This design was run with a modified .lib file in place of the original IHP SG13G2 PDK's. Gate delays, capacitances and power were changed (see the excerpt below), so these are not the results of the original IHP SG13G2. The PDK's .lef, .gds and wire RC files are unchanged.

$ cat src/rtl/serial_frame_pkg.sv
// Shared state encoding and width helper for the serial frame detector.
package serial_frame_pkg;

  typedef enum logic [2:0] {
    IDLE    = 3'd0,
    HUNT    = 3'd1,
    LEN     = 3'd2,
    PAYLOAD = 3'd3,
    DONE    = 3'd4
  } state_e;

  // Ceiling log2; callers pass max+1 to size a counter that must hold max.
  function automatic int unsigned CLOG2(input int unsigned value);
    int unsigned res;
    res = 0;
    for (int unsigned i = 0; i < 32; i++) begin
      if ((64'd1 << i) < 64'(value)) res = i + 1;
    end
    return res;
  endfunction

endpackage

$ cat src/rtl/serial_pattern_matcher.sv
// Header shift register with fill counter; flags a match only once PAT_W fresh bits are in.
module serial_pattern_matcher
  import serial_frame_pkg::*;
#(
  parameter int unsigned      PAT_W   = 4,
  parameter logic [PAT_W-1:0] PATTERN = 4'b1101
) (
  input  logic clock,
  input  logic rst,
  input  logic clear,
  input  logic shift_en,
  input  logic serialin,
  output logic match
);

  localparam int unsigned FILL_W = CLOG2(PAT_W);
  localparam logic [FILL_W-1:0] FILL_FULL = FILL_W'(PAT_W - 1);

  logic [PAT_W-1:0]  shreg_q;
  logic [PAT_W-1:0]  candidate;
  logic [PAT_W:0]    shift_ext;
  logic [FILL_W-1:0] fill_q;

  assign shift_ext = {shreg_q, serialin};
  assign candidate = shift_ext[PAT_W-1:0];

  // fill_q counts bits taken before the current one, saturating at PAT_W-1.
  always_ff @(posedge clock) begin
    if (!rst) begin
      shreg_q <= '0;
      fill_q  <= '0;
    end else if (clear) begin
      shreg_q <= '0;
      fill_q  <= '0;
    end else if (shift_en) begin
      shreg_q <= candidate;
      if (fill_q != FILL_FULL) fill_q <= fill_q + FILL_W'(1);
    end
  end

  assign match = shift_en && (fill_q == FILL_FULL) && (candidate == PATTERN);

endmodule

$ cat src/rtl/serial_frame_detector.sv
// Serial frame detector: hunts a header, reads a length field, forwards that many payload
// bits, and counts completed frames with a hunt timeout.
module serial_frame_detector
  import serial_frame_pkg::*;
#(
  parameter int unsigned      PAT_W    = 4,
  parameter logic [PAT_W-1:0] PATTERN  = 4'b1101,
  parameter int unsigned      LEN_W    = 4,
  parameter int unsigned      HUNT_MAX = 32,
  parameter int unsigned      CNT_W    = 8
) (
  input  logic             clock,
  input  logic             rst,
  input  logic             start,
  input  logic             serialin,
  output logic             serialout,
  output logic             out_valid,
  output logic             ready,
  output logic             timeout,
  output logic [CNT_W-1:0] frame_cnt
);

  localparam int unsigned HCNT_W = CLOG2(HUNT_MAX + 1);
  localparam int unsigned LCNT_W = CLOG2(LEN_W + 1);

  state_e             state_q, state_d;
  logic [HCNT_W-1:0]  hunt_cnt_q, hunt_cnt_d;
  logic [LCNT_W-1:0]  len_cnt_q, len_cnt_d;
  logic [LEN_W-1:0]   len_q, len_d;
  logic [LEN_W-1:0]   rem_q, rem_d;
  logic [LEN_W-1:0]   len_shift;
  logic [LEN_W:0]     len_ext;
  logic               serialout_q, serialout_d;
  logic               out_valid_q, out_valid_d;
  logic               timeout_q, timeout_d;
  logic [CNT_W-1:0]   frame_cnt_q, frame_cnt_d;
  logic               hunt_clear;
  logic               hunt_shift;
  logic               hunt_match;

  serial_pattern_matcher #(
    .PAT_W   (PAT_W),
    .PATTERN (PATTERN)
  ) u_matcher (
    .clock    (clock),
    .rst      (rst),
    .clear    (hunt_clear),
    .shift_en (hunt_shift),
    .serialin (serialin),
    .match    (hunt_match)
  );

  assign len_ext   = {len_q, serialin};
  assign len_shift = len_ext[LEN_W-1:0];

  always_comb begin
    state_d     = state_q;
    hunt_cnt_d  = hunt_cnt_q;
    len_cnt_d   = len_cnt_q;
    len_d       = len_q;
    rem_d       = rem_q;
    serialout_d = serialout_q;
    out_valid_d = 1'b0;
    timeout_d   = 1'b0;
    frame_cnt_d = frame_cnt_q;
    hunt_clear  = 1'b0;
    hunt_shift  = 1'b0;

    unique case (state_q)
      IDLE: begin
        if (start) begin
          state_d    = HUNT;
          hunt_cnt_d = '0;
          hunt_clear = 1'b1;
        end
      end
      HUNT: begin
        hunt_shift = 1'b1;
        hunt_cnt_d = hunt_cnt_q + HCNT_W'(1);
        // A match on the last permitted bit takes priority over the timeout.
        if (hunt_match) begin
          state_d   = LEN;
          len_cnt_d = '0;
          len_d     = '0;
        end else if (hunt_cnt_q == HCNT_W'(HUNT_MAX - 1)) begin
          state_d   = IDLE;
          timeout_d = 1'b1;
        end
      end
      LEN: begin
        len_d     = len_shift;
        len_cnt_d = len_cnt_q + LCNT_W'(1);
        if (len_cnt_q == LCNT_W'(LEN_W - 1)) begin
          rem_d   = len_shift;
          state_d = (len_shift == '0) ? DONE : PAYLOAD;
        end
      end
      PAYLOAD: begin
        serialout_d = serialin;
        out_valid_d = 1'b1;
        rem_d       = rem_q - LEN_W'(1);
        if (rem_q == LEN_W'(1)) state_d = DONE;
      end
      DONE: begin
        if (frame_cnt_q != {CNT_W{1'b1}}) frame_cnt_d = frame_cnt_q + CNT_W'(1);
        state_d = IDLE;
      end
      default: state_d = IDLE;
    endcase
  end

  always_ff @(posedge clock) begin
    if (!rst) begin
      state_q     <= IDLE;
      hunt_cnt_q  <= '0;
      len_cnt_q   <= '0;
      len_q       <= '0;
      rem_q       <= '0;
      serialout_q <= 1'b0;
      out_valid_q <= 1'b0;
      timeout_q   <= 1'b0;
      frame_cnt_q <= '0;
    end else begin
      state_q     <= state_d;
      hunt_cnt_q  <= hunt_cnt_d;
      len_cnt_q   <= len_cnt_d;
      len_q       <= len_d;
      rem_q       <= rem_d;
      serialout_q <= serialout_d;
      out_valid_q <= out_valid_d;
      timeout_q   <= timeout_d;
      frame_cnt_q <= frame_cnt_d;
    end
  end

  assign ready     = (state_q == IDLE);
  assign serialout = serialout_q;
  assign out_valid = out_valid_q;
  assign timeout   = timeout_q;
  assign frame_cnt = frame_cnt_q;

endmodule
$ cat config.mk
export PLATFORM = ihp-sg13g2
export DESIGN_NAME = serial_frame_detector
export DESIGN_NICKNAME = d
export VERILOG_FILES = /design/src/rtl/serial_frame_pkg.sv /design/src/rtl/serial_pattern_matcher.sv /design/src/rtl/serial_frame_detector.sv
export SDC_FILE = /design/constraint.sdc
export NUM_CORES = 1
export LEC_CHECK = 0
export ABC_AREA = 1
export BUFFER_PORTS_ARGS = -buffer_cell sg13g2_buf_2
export CAP_MARGIN = 20
export CORE_MARGIN = 20
export CORE_UTILIZATION = 50
export CTS_CLUSTER_SIZE = 7
export DETAILED_ROUTE_END_ITERATION = 16
export HOLD_SLACK_MARGIN = 0.03
export LIB_FILES = /design/modified/sg13g2_stdcell_typ_1p20V_25C.lib
export PLACE_DENSITY = 0.7
export SLEW_MARGIN = 40
export SYNTH_ARGS = -nofsm -noshare
export SYNTH_HDL_FRONTEND = slang
export SYNTH_SLANG_ARGS = --single-unit
$ cat constraint.sdc
create_clock -name clock -period 1.7 [get_ports clock]
set_input_delay 0.085 -clock clock [delete_from_list [all_inputs] [get_ports clock]]
set_output_delay 0.085 -clock clock [all_outputs]
set_load 0.005 [all_outputs]
$ cat ihp-sg13g2_excerpts/config.mk
# Some lines of ihp-sg13g2/config.mk
# A value set with ?= is a default, which the design's own settings replace.
export DONT_USE_CELLS += \
sg13g2_lgcp_1 \
sg13g2_sighold \
sg13g2_slgcp_1 \
sg13g2_dfrbp_2
export CORE_MARGIN ?= 17.5
export PLACE_DENSITY ?= 0.65
export MIN_ROUTING_LAYER    ?= Metal2
export MAX_ROUTING_LAYER    ?= Metal5
$ cat ihp-sg13g2_excerpts/tech.lef
# Some lines of ihp-sg13g2/lef/sg13g2_tech.lef
LAYER Metal1
  TYPE ROUTING ;
  DIRECTION HORIZONTAL ;
  PITCH 0.42 ;
  WIDTH 0.16 ;
END Metal1
LAYER Metal2
  TYPE ROUTING ;
  DIRECTION VERTICAL ;
  PITCH 0.48 ;
  WIDTH 0.20 ;
END Metal2
LAYER Metal3
  TYPE ROUTING ;
  DIRECTION HORIZONTAL ;
  PITCH 0.42 ;
  WIDTH 0.20 ;
END Metal3
LAYER Metal4
  TYPE ROUTING ;
  DIRECTION VERTICAL ;
  PITCH 0.48 ;
  WIDTH 0.20 ;
END Metal4
LAYER Metal5
  TYPE ROUTING ;
  DIRECTION HORIZONTAL ;
  PITCH 0.42 ;
  WIDTH 0.20 ;
END Metal5
# Some lines of ihp-sg13g2/lef/sg13g2_stdcell.lef
SITE CoreSite
  CLASS CORE ;
  SIZE 0.48 BY 3.78 ;
END CoreSite
$ cat ihp-sg13g2_excerpts/setRC.tcl
# Some lines of ihp-sg13g2/setRC.tcl
# Resistance in kohm and capacitance in pF, per um of wire. Final timing uses extracted values instead.
set_layer_rc -layer Metal2 -resistance 2.53519E-03 -capacitance 1.69121E-04
set_layer_rc -layer Metal3 -resistance 1.54329E-03 -capacitance 1.82832E-04
set_layer_rc -layer Metal4 -resistance 6.31424E-04 -capacitance 1.66454E-04
set_layer_rc -layer Metal5 -resistance 6.84051E-04 -capacitance 8.57431E-05
set_wire_rc -signal -resistance 2.07259E-03 -capacitance 1.73072E-04
set_wire_rc -clock -resistance 2.48603E-03 -capacitance 1.44812E-04
$ cat ihp-sg13g2_excerpts/modified/cells.lib
/* Modified .lib (not the original IHP SG13G2 values) */
/* An excerpt, not the whole library; the values are the modified ones that the flow read. Cells:
   for some kinds of gate, the type with the most instances after synthesis (run 1). It also covers
   part of the worst setup path after layout (run 1). Delay tables are given for some arcs of that
   path, cut to the rows and columns near its slews and loads. Further tables are examples, with
   their first few index points only. Everything else is left out. */
/* /design/modified/sg13g2_stdcell_typ_1p20V_25C.lib (modified) */
library (sg13g2_stdcell_typ_1p20V_25C) {
  delay_model : table_lookup;
  capacitive_load_unit (1,pf);
  leakage_power_unit : "1pW";
  time_unit : "1ns";
  voltage_unit : "1V";
  nom_voltage : 1.2;
  power_lut_template (POWER_7x7ds1) {
    variable_1 : input_transition_time;
    variable_2 : total_output_net_capacitance;
  }
  lu_table_template (TIMING_DELAY_7x7ds1) {
    variable_1 : input_net_transition;
    variable_2 : total_output_net_capacitance;
  }
  power_lut_template (passive_POWER_7x1ds1) {
    variable_1 : input_transition_time;
  }
  cell (sg13g2_a21oi_1) {
    area : 9.072;
    cell_leakage_power : 60.6728;
    pin (Y) {
      direction : "output";
      function : "!((A1*A2)+B1)";
      timing () {
        related_pin : "A1";
        timing_sense : negative_unate;
        timing_type : combinational;
        cell_rise (TIMING_DELAY_7x7ds1) {
          index_1 ("0.0186, 0.0966, 0.174, 0.3294, 0.6408");
          index_2 ("0.001, 0.0234");
          values ( \
            "0.0408119, 0.155472", \
            "0.0632036, 0.183711", \
            "0.0754608, 0.207453", \
            "0.0906897, 0.249324", \
            "0.107321, 0.315605" \
          );
        }
      }
      internal_power () {
        related_pin : "B1";
        rise_power (POWER_7x7ds1) {
          index_1 ("0.0186, 0.0966, 0.174");
          index_2 ("0.001, 0.0234, 0.039");
          values ( \
            "0.00262369, 0.00314717, 0.00309888", \
            "0.00255414, 0.00285601, 0.0029122", \
            "0.00273431, 0.00276645, 0.00283607" \
          );
        }
      }
    }
    pin (A1) {
      direction : "input";
      capacitance : 0.00277281;
    }
    pin (A2) {
      direction : "input";
      capacitance : 0.00280553;
    }
    pin (B1) {
      direction : "input";
      capacitance : 0.00264803;
    }
  }
  cell (sg13g2_and2_1) {
    area : 9.072;
    cell_leakage_power : 78.4377;
    pin (X) {
      direction : "output";
      function : "(A*B)";
      timing () {
        related_pin : "A";
        timing_sense : positive_unate;
        timing_type : combinational;
        cell_rise (TIMING_DELAY_7x7ds1) {
          index_1 ("0.0186, 0.0966");
          index_2 ("0.001, 0.0234");
          values ( \
            "0.0603307, 0.122925", \
            "0.0896234, 0.153103" \
          );
        }
      }
    }
    pin (A) {
      direction : "input";
      capacitance : 0.00193235;
    }
    pin (B) {
      direction : "input";
      capacitance : 0.00192745;
    }
  }
  cell (sg13g2_buf_2) {
    area : 9.072;
    cell_leakage_power : 105.296;
    pin (X) {
      direction : "output";
      function : "A";
      timing () {
        related_pin : "A";
        timing_sense : positive_unate;
        timing_type : combinational;
        cell_rise (TIMING_DELAY_7x7ds1) {
          index_1 ("0.0186, 0.0966");
          index_2 ("0.001, 0.0468, 0.078");
          values ( \
            "0.0880272, 0.198137, 0.266848", \
            "0.146808, 0.258615, 0.327251" \
          );
        }
      }
    }
    pin (A) {
      direction : "input";
      capacitance : 0.00220018;
    }
  }
  cell (sg13g2_dfrbpq_1) {
    area : 48.9888;
    cell_leakage_power : 377.782;
    pin (Q) {
      direction : "output";
      function : "IQ";
      timing () {
        related_pin : "CLK";
        timing_sense : non_unate;
        timing_type : rising_edge;
        cell_rise (TIMING_DELAY_7x7ds1) {
          index_1 ("0.0186, 0.0966");
          index_2 ("0.001, 0.0234");
          values ( \
            "0.24541, 0.347843", \
            "0.304396, 0.407732" \
          );
        }
      }
    }
    pin (CLK) {
      direction : "input";
      capacitance : 0.00229883;
      internal_power () {
        rise_power (passive_POWER_7x1ds1) {
          index_1 ("0.0186, 0.0966, 0.174");
          values ( \
            "0.0135876, 0.0131124, 0.0131449" \
          );
        }
      }
    }
    pin (D) {
      direction : "input";
      capacitance : 0.00117828;
    }
    pin (RESET_B) {
      direction : "input";
      capacitance : 0.00422193;
    }
    ff (IQ,IQN) {
      clear : "RESET_B'";
      clocked_on : "CLK";
      next_state : "D";
    }
  }
  cell (sg13g2_inv_1) {
    area : 5.4432;
    cell_leakage_power : 32.7617;
    pin (Y) {
      direction : "output";
      function : "!(A)";
      timing () {
        related_pin : "A";
        timing_sense : negative_unate;
        timing_type : combinational;
        cell_fall (TIMING_DELAY_7x7ds1) {
          index_1 ("0.0186, 0.0966, 0.174");
          index_2 ("0.001, 0.0234");
          values ( \
            "0.0230652, 0.0836919", \
            "0.0460337, 0.136706", \
            "0.0584719, 0.176198" \
          );
        }
      }
    }
    pin (A) {
      direction : "input";
      capacitance : 0.00321154;
    }
  }
  cell (sg13g2_nand2_1) {
    area : 7.2576;
    cell_leakage_power : 48.7474;
    pin (Y) {
      direction : "output";
      function : "!(A*B)";
    }
    pin (A) {
      direction : "input";
      capacitance : 0.00222217;
    }
    pin (B) {
      direction : "input";
      capacitance : 0.00229315;
    }
  }
  cell (sg13g2_nand2_2) {
    area : 10.8864;
    pin (Y) {
      direction : "output";
      function : "!(A*B)";
      timing () {
        related_pin : "B";
        timing_sense : negative_unate;
        timing_type : combinational;
        cell_fall (TIMING_DELAY_7x7ds1) {
          index_1 ("0.0186, 0.0966, 0.174, 0.3294");
          index_2 ("0.001, 0.0468");
          values ( \
            "0.0442725, 0.175804", \
            "0.0757093, 0.224602", \
            "0.0933587, 0.266248", \
            "0.115418, 0.334621" \
          );
        }
      }
    }
    pin (A) {
      direction : "input";
      capacitance : 0.00430555;
    }
    pin (B) {
      direction : "input";
      capacitance : 0.00439911;
    }
  }
  cell (sg13g2_nand4_1) {
    area : 10.8864;
    pin (Y) {
      direction : "output";
      function : "!(A*B*C*D)";
      timing () {
        related_pin : "A";
        timing_sense : negative_unate;
        timing_type : combinational;
        cell_fall (TIMING_DELAY_7x7ds1) {
          index_1 ("0.0966, 0.174");
          index_2 ("0.001, 0.0234");
          values ( \
            "0.109935, 0.355741", \
            "0.134248, 0.399623" \
          );
        }
      }
    }
    pin (A) {
      direction : "input";
      capacitance : 0.00221069;
    }
    pin (B) {
      direction : "input";
      capacitance : 0.00231796;
    }
    pin (C) {
      direction : "input";
      capacitance : 0.00233238;
    }
    pin (D) {
      direction : "input";
      capacitance : 0.00230949;
    }
  }
  cell (sg13g2_nor2_1) {
    area : 7.2576;
    cell_leakage_power : 34.8279;
    pin (Y) {
      direction : "output";
      function : "!(A+B)";
      internal_power () {
        related_pin : "B";
        rise_power (POWER_7x7ds1) {
          index_1 ("0.0186, 0.0966");
          index_2 ("0.001, 0.0234");
          values ( \
            "0.0023832, 0.00282896", \
            "0.0022942, 0.00255872" \
          );
        }
      }
    }
    pin (A) {
      direction : "input";
      capacitance : 0.00288865;
    }
    pin (B) {
      direction : "input";
      capacitance : 0.00277311;
    }
  }
  cell (sg13g2_nor3_2) {
    area : 16.3296;
    pin (Y) {
      direction : "output";
      function : "!(A+B+C)";
      timing () {
        related_pin : "C";
        timing_sense : negative_unate;
        timing_type : combinational;
        cell_rise (TIMING_DELAY_7x7ds1) {
          index_1 ("0.0186, 0.0966, 0.174");
          index_2 ("0.001, 0.0468");
          values ( \
            "0.0537056, 0.29409", \
            "0.0806518, 0.328093", \
            "0.0971977, 0.3636" \
          );
        }
      }
    }
    pin (A) {
      direction : "input";
      capacitance : 0.00547171;
    }
    pin (B) {
      direction : "input";
      capacitance : 0.00546421;
    }
    pin (C) {
      direction : "input";
      capacitance : 0.00529326;
    }
  }
  cell (sg13g2_o21ai_1) {
    area : 9.072;
    cell_leakage_power : 77.2504;
    pin (Y) {
      direction : "output";
      function : "!((A1+A2)*B1)";
      timing () {
        related_pin : "A1";
        timing_sense : negative_unate;
        timing_type : combinational;
        cell_rise (TIMING_DELAY_7x7ds1) {
          index_1 ("0.0186, 0.0966, 0.174");
          index_2 ("0.001, 0.0234, 0.039");
          values ( \
            "0.0601573, 0.201264, 0.297886", \
            "0.0858135, 0.230429, 0.327305", \
            "0.102496, 0.255389, 0.352619" \
          );
        }
      }
    }
    pin (A1) {
      direction : "input";
      capacitance : 0.00380985;
    }
    pin (A2) {
      direction : "input";
      capacitance : 0.00377488;
    }
    pin (B1) {
      direction : "input";
      capacitance : 0.00362688;
    }
  }
  cell (sg13g2_tiehi) {
    area : 7.2576;
    cell_leakage_power : 43.5496;
    pin (L_HI) {
      direction : "output";
      function : "1";
    }
  }
  cell (sg13g2_xnor2_1) {
    area : 14.5152;
    cell_leakage_power : 159.709;
    pin (Y) {
      direction : "output";
      function : "!(A^B)";
      timing () {
        related_pin : "A";
        timing_sense : non_unate;
        timing_type : combinational;
        cell_rise (TIMING_DELAY_7x7ds1) {
          index_1 ("0.0186, 0.0966");
          index_2 ("0.001, 0.0234");
          values ( \
            "0.0794183, 0.272166", \
            "0.119629, 0.319131" \
          );
        }
      }
    }
    pin (A) {
      direction : "input";
      capacitance : 0.00618397;
    }
    pin (B) {
      direction : "input";
      capacitance : 0.00559714;
    }
  }
}
# results with the modified .lib
Cells and area after synthesis (run 1), for the excerpt's cell types
Cells by type
  inv_1: count 39, total area 212.3 µm²
  dfrbpq_1: count 35, total area 1714.6 µm²
  a21oi_1: count 34, total area 308.4 µm²
  nor2_1: count 30, total area 217.7 µm²
  nand2_1: count 27, total area 196.0 µm²
  o21ai_1: count 9, total area 81.6 µm²
  nor3_2: count 5, total area 81.6 µm²
  and2_1: count 5, total area 45.4 µm²
  nand2_2: count 4, total area 43.5 µm²
  xnor2_1: count 3, total area 43.5 µm²
  nand4_1: count 2, total area 21.8 µm²
  buf_2: count 2, total area 18.1 µm²
  tiehi: count 1, total area 7.3 µm²
  other types (15): count 43, total area 453.3 µm²
  all cells: count 239, total area 3445.2 µm²

Slew, load and delay along the final worst setup path (run 1)
Loads are pin plus wire capacitance. Wire resistance can move a delay away from a plain table lookup.
Launch
  path kind: register to register
  clock arrival at the launching flip-flop: 0.3679 ns
Arcs
  dfrbpq_1: pins CLK->Q, transitions rise->rise, wire delay to the input 0.0000 ns, input slew 0.0631 ns, fanout 5, output load 0.0193 pF, arc delay 0.3630 ns, arrival at the output 0.7309 ns
  nand2_2: pins B->Y, transitions rise->fall, wire delay to the input 0.0001 ns, input slew 0.1346 ns, fanout 3, output load 0.0174 pF, arc delay 0.1417 ns, arrival at the output 0.8727 ns
  nor3_2: pins C->Y, transitions fall->rise, wire delay to the input 0.0002 ns, input slew 0.1072 ns, fanout 2, output load 0.0137 pF, arc delay 0.1523 ns, arrival at the output 1.0252 ns
  nand4_1: pins A->Y, transitions rise->fall, wire delay to the input 0.0002 ns, input slew 0.1474 ns, fanout 5, output load 0.0207 pF, arc delay 0.3530 ns, arrival at the output 1.3784 ns
  a21oi_1: pins A1->Y, transitions fall->rise, wire delay to the input 0.0002 ns, input slew 0.3455 ns, fanout 1, output load 0.0044 pF, arc delay 0.1163 ns, arrival at the output 1.4950 ns
  inv_1: pins A->Y, transitions rise->fall, wire delay to the input 0.0000 ns, input slew 0.0787 ns, fanout 1, output load 0.0032 pF, arc delay 0.0490 ns, arrival at the output 1.5440 ns
  a21oi_1: pins A1->Y, transitions fall->rise, wire delay to the input 0.0000 ns, input slew 0.0318 ns, fanout 1, output load 0.0043 pF, arc delay 0.0615 ns, arrival at the output 1.6055 ns
End of the path
  data arrival time: 1.6056 ns
  required time: 1.8728 ns
  path slack: 0.2672 ns

# results with the modified .lib
==> flow_summary_export.csv, run 1 <==
group,metric,value,unit
flow_run,max_cap_viol_count,0,
timing,worst_slack,0.267,ns
timing,setup_viol,0,
clock_network,cts_sinks,35,
synth,ys_types,28,
detailed_routing,wl_metal3,2240,um
placement,place.port_buffers,15,
setup_path,path_max_fanout,5,
global_route,track_usage,5.24,%
global_route,grt_start_max_net_pins,9,
power_and_ir_drop,pwr_density_cell,457,nW/um^2
floorplan,dieHeight,123,um
power_and_ir_drop,power_frac_comb,3.3,%
timing,fanout_violations,0,
synth,synth.top_cells.by_count,"39 x inv_1, 35 x dfrbpq_1, 34 x a21oi_1, 30 x nor2_1, 27 x nand2_1",
placement,post-dp-hpwl,3960,um
finish,regArea,1710,um^2
global_route,antenna_found_initial,0,
timing,period_needed,1.43,ns
clock_network,cts_made_buffers,9,
detailed_routing,dr.max_layer_used,"Metal4",
timing,finalCritPeriodShare,84.3,%
setup_path,worstPathRequired,1.87,ns
power_and_ir_drop,ir_worst_vdd,0.00225,V
power_and_ir_drop,p_leak,0.120,uW
detailed_routing,route.vias.total,1574,
finish,multi_input_area,1430,um^2
power_and_ir_drop,p_seq_share,74.5,%
placement,post-place-ws,0.307,ns
finish,diodes,0,
finish,fillCellCount,376,
setup_path,arrival,1.61,ns
timing,finalHoldViolCount,0,
placement,routabilityCongestion,0.500,
floorplan,num_rows,21,
floorplan,die_area,15100,um^2
hold_path,hold_path_depth,4,
clock_network,clock_path_buffers,2,
timing,whs,0.107,ns
clock_network,clockRootBuffer,"buf_4",
hold_path,hold_path_class,"in -> reg",
detailed_routing,dr.pass1.iters,4,
detailed_routing,wire_per_inst,17.3,um
clock_network,cts_tree,"built",
floorplan,die_w,123,um
synth,netlist_area,3450,um^2
synth,synth_top_cell_by_area,"dfrbpq_1",
setup_path,r2r_cells,6,
clock_network,path_clk_slew,0.06,ns
global_route,grt_pass1_vias,1641,
synth,postSynthAreaPerCell,14.4,um^2
outcome,status,"finished clean",
timing,tightest_slew,0.345,ns
clock_network,cts_setup_buffers,0,
floorplan,initial_core_util,52.6,%
synth,synthFlopType,"dfrbpq_1",
timing,max_freq,0.698,GHz
timing,setup_tns,0,ns
synth,synthCells,239,
power_and_ir_drop,switchingPower,223,uW
floorplan,tap_cells,0,
clock_network,h-tree-depth,3,
detailed_routing,drt_iter0_drc,81,
synth,ys_ff_latch,35,
finish,area_growth,17.2,%
synth,synth.top_cell.area_share,49.8,%
synth,ys_seq_area_share,49.8,%
timing,rsz0062_at_grt,"no",
setup_path,start_kind,"register",
global_route,grt_pass1_wl,9030,um
detailed_routing,drcViolationCount,0,
setup_path,critPathKind,"reg -> reg",
clock_network,clk-insertion-delay-late,0.37,ns
detailed_routing,wl_metal4,99,um
detailed_routing,viasPerCell,5.13,
synth,synth_top_cells_by_area,"dfrbpq_1 50%, a21oi_1 9.0%, nor2_1 6.3%",
floorplan,core,6550,um^2
timing,maxSlewHeadroom,86.2,%
timing,slew_violations,0,
power_and_ir_drop,switching_share,12.1,%
detailed_routing,wl,5300,um
power_and_ir_drop,clkPwrFrac,22.2,%
finish,finalNetCount,308,
power_and_ir_drop,power.internal,1620,uW
floorplan,ios,16,
setup_path,critPathCaptureType,"register",
detailed_routing,wl_metal2,2960,um
finish,drive_gt1_share,15.3,%
synth,ys_warn_count,1,
global_route,overflow,0,
detailed_routing,antenna_left,0,
synth,yosysMostFrequentCell,"inv_1",
timing,fin_skew,0.00584,ns
## worst paths after layout
path | slack (ns) | start | end
worst min-delay path | 0.11 | start | u_matcher.shreg_q[0]$_SDFFE_PP0P_
worst max-delay path | 0.27 | frame_cnt[1]$_SDFFE_PN0P_ | frame_cnt[3]$_SDFFE_PN0P_
worst max register to register | 0.27 | frame_cnt[1]$_SDFFE_PN0P_ | frame_cnt[3]$_SDFFE_PN0P_
worst min register to register | 0.44 | serialout$_SDFFE_PN0P_ | serialout$_SDFFE_PN0P_
## worst max-delay path, cell delays in order (launching register included)
cell	delay (ns)
dfrbpq_1	0.36
nand2_2	0.14
nor3_2	0.15
nand4_1	0.35
a21oi_1	0.12
inv_1	0.05
a21oi_1	0.06
## layout by cell type, fill, tap and decap left out, types with 4 or more instances in the layout
cell type,netlist,layout
a21oi_1,34,34
a22oi_1,9,9
and2_1,5,5
buf_1,1,7
buf_2,2,20
buf_4,0,9
dfrbpq_1,35,35
inv_1,39,39
nand2_1,27,27
nand2_2,4,4
nand3_1,4,4
nor2_1,30,30
nor2b_1,5,5
nor3_1,7,7
nor3_2,5,5
o21ai_1,9,9
tiehi,1,35
## power groups by stage
stage                     logic (uW)  registers, uW  clock network (uW)
after detailed placement        58.3           1400                   0
final                           61.8           1380                 409
after global routing            72.8           1370                 464
after floorplan                 45.7           1400                   0
after CTS                       61.1           1370                 427
after global placement          59.0           1400                   0
## cell families after synthesis
logic type	Yosys count	share of synthesized area, %
compound gates	55	15.4
xor+xnor	3	1.26
buf+inv	47	8.64
flops	35	49.8
other cells	1	0.211
simple gates	98	24.7
## timing repair
action | 4_1_cts | 5_1_grt
hold endpoints to repair | 3 | 0
endpoints found under the setup margin | 0 | 0
hold buffers | 2 | 0
resized for setup | 0 | 0
## flip-flops by register name (all words and copies together) (netlist names)
| signal | cells |
|---|---|
| u_matcher.shreg_q | 3 |
| len_q | 3 |
| len_cnt_q | 3 |
| hunt_cnt_q | 6 |
| out_valid | 1 |
| frame_cnt | 8 |
| rem_q | 4 |
| state_q | 3 |
| serialout | 1 |
| timeout | 1 |
| u_matcher.fill_q | 2 |
## layout make-up
class | count | share of cell area (%)
sequential | 35 | 42.5
timing repair buffer | 24 | 5.44
multi-input combinational | 156 | 35.3
inverter | 43 | 6.15
clock buffer | 14 | 4.36
tie | 35 | 6.29
## per-stage QoR
stage	cells	utilization, %	cell area [um^2]	total power [uW]
finish	307	61.6	4040	1850
global route	307	61.6	4040	1910
CTS	307	61.6	4040	1860
detailed placement	291	58.4	3830	1460
global placement	291	58.4	3830	1460
floorplan	273	-	3690	1450
## metal layers
layer	global-route usage [%]	up-vias
Metal1	-	905
Metal2	13.9	655
Metal3	7.84	14
Metal4	0	0
Metal5	0	-
(Power assumes the default switching activity.)
==> run 2: changes to the inputs <==
--- a/config.mk
+++ b/config.mk
@@ -5,7 +5,7 @@
 export SDC_FILE = /design/constraint.sdc
 export NUM_CORES = 1
 export LEC_CHECK = 0
-export ABC_AREA = 1
+export ABC_AREA = 0
 export BUFFER_PORTS_ARGS = -buffer_cell sg13g2_buf_2
 export CAP_MARGIN = 20
 export CORE_MARGIN = 20
@@ -14,7 +14,7 @@
 export DETAILED_ROUTE_END_ITERATION = 16
 export HOLD_SLACK_MARGIN = 0.03
 export LIB_FILES = /design/modified/sg13g2_stdcell_typ_1p20V_25C.lib
-export PLACE_DENSITY = 0.7
+export PLACE_DENSITY = 0.73
 export SLEW_MARGIN = 40
 export SYNTH_ARGS = -nofsm -noshare
 export SYNTH_HDL_FRONTEND = slang
==> constraint.sdc (replaced) <==
create_clock -name clock -period 1.25 [get_ports clock]
set_input_delay 0.0625 -clock clock [delete_from_list [all_inputs] [get_ports clock]]
set_output_delay 0.0625 -clock clock [all_outputs]
set_load 0.005 [all_outputs]
# results with the modified .lib
==> run 2 against run 1 <==
The flow now finishes with violations (negative setup slack); clock skew hardly changed; non-clock buffer count increased by 50; power grew 38%; hold slack lost 0.048 ns; synthesized cell count is 14% lower; die area down 1.7%.
==> flow_summary_export.csv, run 2 <==
group,metric,value,unit
hold_path,hold_path_class,"in -> reg",
setup_path,path_max_fanout,6,
timing,worst_slack,-0.180,ns
global_route,antenna_found_initial,0,
global_route,grt_start_max_net_pins,9,
placement,place.port_buffers,15,
synth,synth_top_cell_by_area,"dfrbpq_1",
global_route,grt_pass1_vias,1724,
clock_network,path_clk_slew,0.06,ns
global_route,overflow,0,
setup_path,crit_slowest_cell,"dfrbpq_2",
detailed_routing,drcViolationCount,0,
clock_network,clockRootBuffer,"buf_4",
synth,netlist_area,3360,um^2
placement,routabilityCongestion,0.471,
setup_path,cp_num_buf_inv,0,
floorplan,die_w,122,um
timing,setup_viol,32,
detailed_routing,route.vias.total,1697,
synth,synth.top_cell.area_share,51.1,%
outcome,violations,"negative setup slack",
clock_network,h-tree-depth,3,
floorplan,num_rows,20,
finish,final_area,4490,um^2
detailed_routing,viasPerCell,5.30,
timing,maxSlewHeadroom,89.0,%
detailed_routing,antenna_left,0,
timing,slew_violations,0,
power_and_ir_drop,ir_worst_vdd,0.00368,V
synth,synth-xor-area-share,3.89,%
finish,drive_gt1_share,26.9,%
clock_network,clock_path_buffers,2,
timing,finalCritPeriodShare,114,%
clock_network,cts_made_buffers,9,
synth,synth_top_cells_by_area,"dfrbpq_1 51%, nand2_1 6.1%, nor2_1 5.2%",
floorplan,dieHeight,122,um
finish,layout_common_cells,"42 x buf_1, 35 x tiehi, 32 x buf_2, 29 x dfrbpq_1, 19 x nor2_1",
finish,finalNetCount,321,
setup_path,critPathCaptureType,"register",
global_route,grt_pass1_wl,9840,um
timing,fin_skew,0.00537,ns
finish,diodes,0,
synth,ys_seq_area_share,51.1,%
synth,synth.top_cells.by_count,"35 x dfrbpq_1, 28 x nand2_1, 24 x nor2_1, 18 x a21oi_1, 11 x nand3_1",
finish,fillCellCount,320,
timing,max_freq,0.699,GHz
synth,synthCells,205,
synth,ys_warn_count,1,
detailed_routing,wl,5970,um
placement,post-dp-hpwl,4380,um
setup_path,path_cells,"nand4_1, nor3_2, nor4_2, xnor2_1, nor2_1",
synth,ys_types,32,
outcome,status,"finished, violations left",
clock_network,clk-insertion-delay-late,0.36,ns
clock_network,cts_tree,"built",
power_and_ir_drop,p_leak,0.0848,uW
timing,period_needed,1.43,ns
timing,tightest_slew,0.276,ns
detailed_routing,wl_metal2,3290,um
synth,synthFlopType,"dfrbpq_1",
floorplan,initial_core_util,54.4,%
floorplan,tap_cells,0,
flow_run,max_cap_viol_count,0,
finish,final_util,72.8,%
setup_path,worstPathRequired,1.42,ns
synth,synth-compound-area-share,12.1,%
power_and_ir_drop,pwr_density_cell,568,nW/um^2
timing,finalHoldViolCount,0,
finish,largest_reg_flops,8,
floorplan,ios,16,
synth,ys_ff_latch,35,
synth,postSynthAreaPerCell,16.4,um^2
detailed_routing,drt_iter0_drc,88,
finish,layout_commonest_cell,"buf_1",
synth,yosysMostFrequentCell,"dfrbpq_1",
timing,rsz0062_at_grt,"yes",
global_route,track_usage,6.00,%
synth,synthMuxAreaShare,0.540,%
floorplan,core,6170,um^2
floorplan,die_area,14900,um^2
detailed_routing,wl_metal3,2530,um
detailed_routing,wire_per_inst,18.7,um
placement,place_area,4040,um^2
setup_path,path_delay_family,"simple AND/OR/NAND/NOR gates",
synth,synth_comb_area_leader,"simple AND/OR/NAND/NOR gates",
detailed_routing,dr.pass1.iters,4,
detailed_routing,wl_metal4,147,um
setup_path,start_kind,"register",
clock_network,cts_sinks,35,
synth,synth-simple-area-share,26.6,%
clock_network,hold_buffers,0,
setup_path,arrival,1.60,ns
setup_path,critPathMaxStageDelay,0.32,ns
timing,fanout_violations,0,
setup_path,critPathKind,"reg -> reg",
finish,area_growth,33.7,%
## run 2: final cells by class
type	count	area (um^2)	share of cell area, %
flip-flops and latches	35	1730	38.4
multi-input cells	152	1590	35.5
repair buffers	74	668	14.9
tie cells	35	254	5.66
clock buffers	14	176	3.92
inverters	10	72.6	1.62
## run 2: metrics by stage
stage	hold slack (ns)	cells	setup TNS [ns]	worst slack, ns	power [uW]
floorplan	0.161	239	-0.401	-0.0905	1970
global placement	0.409	296	-1.36	-0.114	2000
detailed placement	0.418	296	-2.62	-0.166	2000
CTS	0.0336	316	-2.80	-0.173	2560
global route	0.0406	320	-6.45	-0.268	2630
finish	0.0585	320	-3.27	-0.180	2550
## run 2: cells by family (layout without fill, tap and decap cells)
logic type | Yosys count | count (layout)
other | 1 | 35
multiplexers | 1 | 1
flip-flops | 35 | 35
AO/OA/AOI/OAI | 40 | 40
XOR/XNOR | 9 | 9
AND/OR/NAND/NOR | 102 | 102
buffers and inverters | 17 | 98
## run 2: worst reg2reg max path, delay by kind of cell (launching register included)
kind             cells  stage delay [ns]
XOR/XNOR             1             0.16
flip-flops           1             0.32
AND/OR/NAND/NOR      4             0.76
## run 2: timing repair
| action | 4_1_cts | 5_1_grt |
|---|---|---|
| endpoints found under the setup margin | 34 | 36 |
| pin swaps | 23 | 12 |
| hold endpoints to repair | 0 | 0 |
| resized for setup | 25 | 17 |
| setup buffers | 6 | 6 |
## run 2: power by group
group,internal (uW),total [uW],switching (uW)
clock network,316,551,235
registers,1870,1870,6.41
logic,53.0,126,73.4
## run 2: routing by layer
layer	vias to the layer above	global-route usage (%)	part of all wire, %
Metal2	741	15.7	55
Metal5	-	0	0
Metal1	932	-	-
Metal3	24	9.13	42
Metal4	0	0	2.5
## run 2: path summary, 6_finish.rpt
path                                                 from                                 to  slack (ns)  depth (start not counted)
worst min-delay path                                start  u_matcher.shreg_q[1]$_SDFFE_PP0P_        0.06                          3
worst max-delay path            frame_cnt[0]$_SDFFE_PN0P_          frame_cnt[5]$_SDFFE_PN0P_       -0.18                          5
worst min register to register     serialout$_SDFFE_PN0P_             serialout$_SDFFE_PN0P_        0.45                          2
worst max register to register  frame_cnt[0]$_SDFFE_PN0P_          frame_cnt[5]$_SDFFE_PN0P_       -0.18                          5
==> run 3: changes to the inputs <==
--- a/config.mk
+++ b/config.mk
@@ -15,6 +15,7 @@
 export HOLD_SLACK_MARGIN = 0.03
 export LIB_FILES = /design/modified/sg13g2_stdcell_typ_1p20V_25C.lib
 export PLACE_DENSITY = 0.73
+export REMOVE_ABC_BUFFERS = 1
 export SLEW_MARGIN = 40
 export SYNTH_ARGS = -nofsm -noshare
 export SYNTH_HDL_FRONTEND = slang
# results with the modified .lib
==> run 3 against run 2 <==
The run still ends with negative setup slack unresolved; largest cell class unchanged; sequential power hardly changed; routed wire length is 6.9% higher; critical path depth is 1 higher; global-route usage is 0.28 points higher; critical endpoint is now frame_cnt[3]$_SDFFE_PN0P_.
==> flow_summary_export.csv, run 3 (synthesized netlist as in run 2, its figures left out) <==
group,metric,value,unit
timing,max_freq,0.710,GHz
power_and_ir_drop,switching_share,12.6,%
outcome,status,"finished, violations left",
clock_network,cts_sinks,35,
placement,post-place-ws,-0.243,ns
global_route,grt_pass1_vias,1764,
clock_network,h-tree-depth,3,
hold_path,hold_path_class,"in -> reg",
clock_network,clockRootBuffer,"buf_4",
timing,slew_violations,0,
detailed_routing,wire_per_inst,19.2,um
floorplan,core,6170,um^2
clock_network,path_clk_slew,0.06,ns
flow_run,max_cap_viol_count,0,
timing,whs,0.108,ns
power_and_ir_drop,p_seq_share,72.7,%
finish,finalNetCount,334,
floorplan,tap_cells,0,
floorplan,ios,16,
setup_path,start_kind,"register",
detailed_routing,drt_iter0_drc,96,
setup_path,critPathKind,"reg -> reg",
clock_network,clk-insertion-delay-late,0.36,ns
setup_path,path_max_fanout,4,
global_route,antenna_found_initial,0,
finish,largest_reg_flops,8,
timing,maxSlewHeadroom,89.1,%
placement,dp_cells,296,
setup_path,path_cells,"nand4_1, nor3_2, buf_2, nor4_2, xnor2_1, nor2_1",
finish,area_growth,38.1,%
timing,period_needed,1.41,ns
clock_network,cts_tree,"built",
finish,layout_common_cells,"51 x buf_1, 35 x tiehi, 31 x buf_2, 30 x dfrbpq_1, 21 x nand2_1",
power_and_ir_drop,ir_worst_vdd,0.0103,V
outcome,violations,"negative setup slack",
placement,post-dp-hpwl,4290,um
finish,layout_commonest_cell,"buf_1",
clock_network,cts_made_buffers,9,
timing,rsz0062_at_grt,"yes",
timing,setup_tns,-3.57,ns
power_and_ir_drop,p_leak,0.0834,uW
clock_network,clock_path_buffers,2,
timing,fanout_violations,0,
placement,routabilityCongestion,0.465,
detailed_routing,viasPerCell,5.37,
finish,diodes,0,
detailed_routing,drcViolationCount,0,
finish,drive_gt1_share,25.8,%
placement,place.port_buffers,15,
power_and_ir_drop,power.internal,2250,uW
global_route,overflow,0,
setup_path,worstPathRequired,1.41,ns
detailed_routing,wl,6380,um
setup_path,critPathCaptureType,"register",
timing,fin_skew,0.00553,ns
detailed_routing,dr.pass1.iters,4,
setup_path,crit_slowest_cell,"dfrbpq_2",
global_route,grt_start_max_net_pins,9,
setup_path,arrival,1.57,ns
global_route,grt_pass1_wl,10300,um
floorplan,num_rows,20,
detailed_routing,route.vias.total,1787,
floorplan,dieHeight,122,um
timing,worst_slack,-0.158,ns
global_route,track_usage,6.28,%
timing,tightest_slew,0.273,ns
power_and_ir_drop,total_power,2570,uW
power_and_ir_drop,switchingPower,325,uW
floorplan,die_w,122,um
timing,finalHoldViolCount,0,
power_and_ir_drop,power_frac_comb,5.6,%
power_and_ir_drop,pwr_density_cell,555,nW/um^2
power_and_ir_drop,clkPwrFrac,21.6,%
finish,stdcell_count,333,
setup_path,critPathMaxStageDelay,0.32,ns
timing,finalCritPeriodShare,113,%
floorplan,die_area,14900,um^2
finish,fillCellCount,280,
detailed_routing,antenna_left,0,
floorplan,initial_core_util,54.4,%
timing,setup_viol,34,
[run 3: area by class of cell]
type,count,area [um^2],area share (%)
clock buffers,14,176,3.79
inverters,10,72.6,1.56
multi-input cells,152,1600,34.5
flip-flops and latches,35,1720,37.2
repair buffers,87,813,17.5
tie cells,35,254,5.48
[run 3: critical path, delay by kind of cell (launching register included)]
| kind | cells | cell delay [ns] |
|---|---|---|
| xor+xnor | 1 | 0.14 |
| buf+inv | 1 | 0.20 |
| flops | 1 | 0.32 |
| simple gates | 4 | 0.54 |
[run 3: power groups by stage]
stage	registers, uW	clock network (uW)	logic (uW)
floorplan	1910	0	53.8
global placement	1900	0	94.1
detailed placement	1900	0	94.8
CTS	1870	576	123
global route	1870	632	159
finish	1870	557	145
[run 3: routing by layer]
layer	track usage [%]	routed length, um	vias to the layer above
Metal1	-	-	960
Metal2	16.9	3540	777
Metal3	9.13	2500	48
Metal4	0	302	2
Metal5	0	41	-
[run 3: per-stage QoR]
stage | utilization [%] | area (um^2)
final | 75.2 | 4640
after global routing | 75.2 | 4640
after CTS | 73.1 | 4510
after detailed placement | 64.8 | 4000
after global placement | 64.8 | 4000
after floorplan | - | 3490
[run 3: path summary, 6_finish.rpt]
path | startpoint | to | slack (ns) | cells past startpoint
setup / recovery | frame_cnt[4]$_SDFFE_PN0P_ | frame_cnt[3]$_SDFFE_PN0P_ | -0.16 | 6
hold / removal | serialin | rem_q[0]$_SDFFE_PN0P_ | 0.11 | 4
setup reg to reg | frame_cnt[4]$_SDFFE_PN0P_ | frame_cnt[3]$_SDFFE_PN0P_ | -0.16 | 6
hold reg to reg | u_matcher.shreg_q[2]$_SDFFE_PP0P_ | u_matcher.shreg_q[2]$_SDFFE_PP0P_ | 0.45 | 2
[run 3: what timing repair did]
item | CTS | global route
setup endpoints to repair | 36 | 36
pin swaps | 36 | 9
setup buffers | 14 | 5
hold endpoints to repair | 12 | 1
gates resized for setup | 34 | 16
hold buffers | 3 | 1
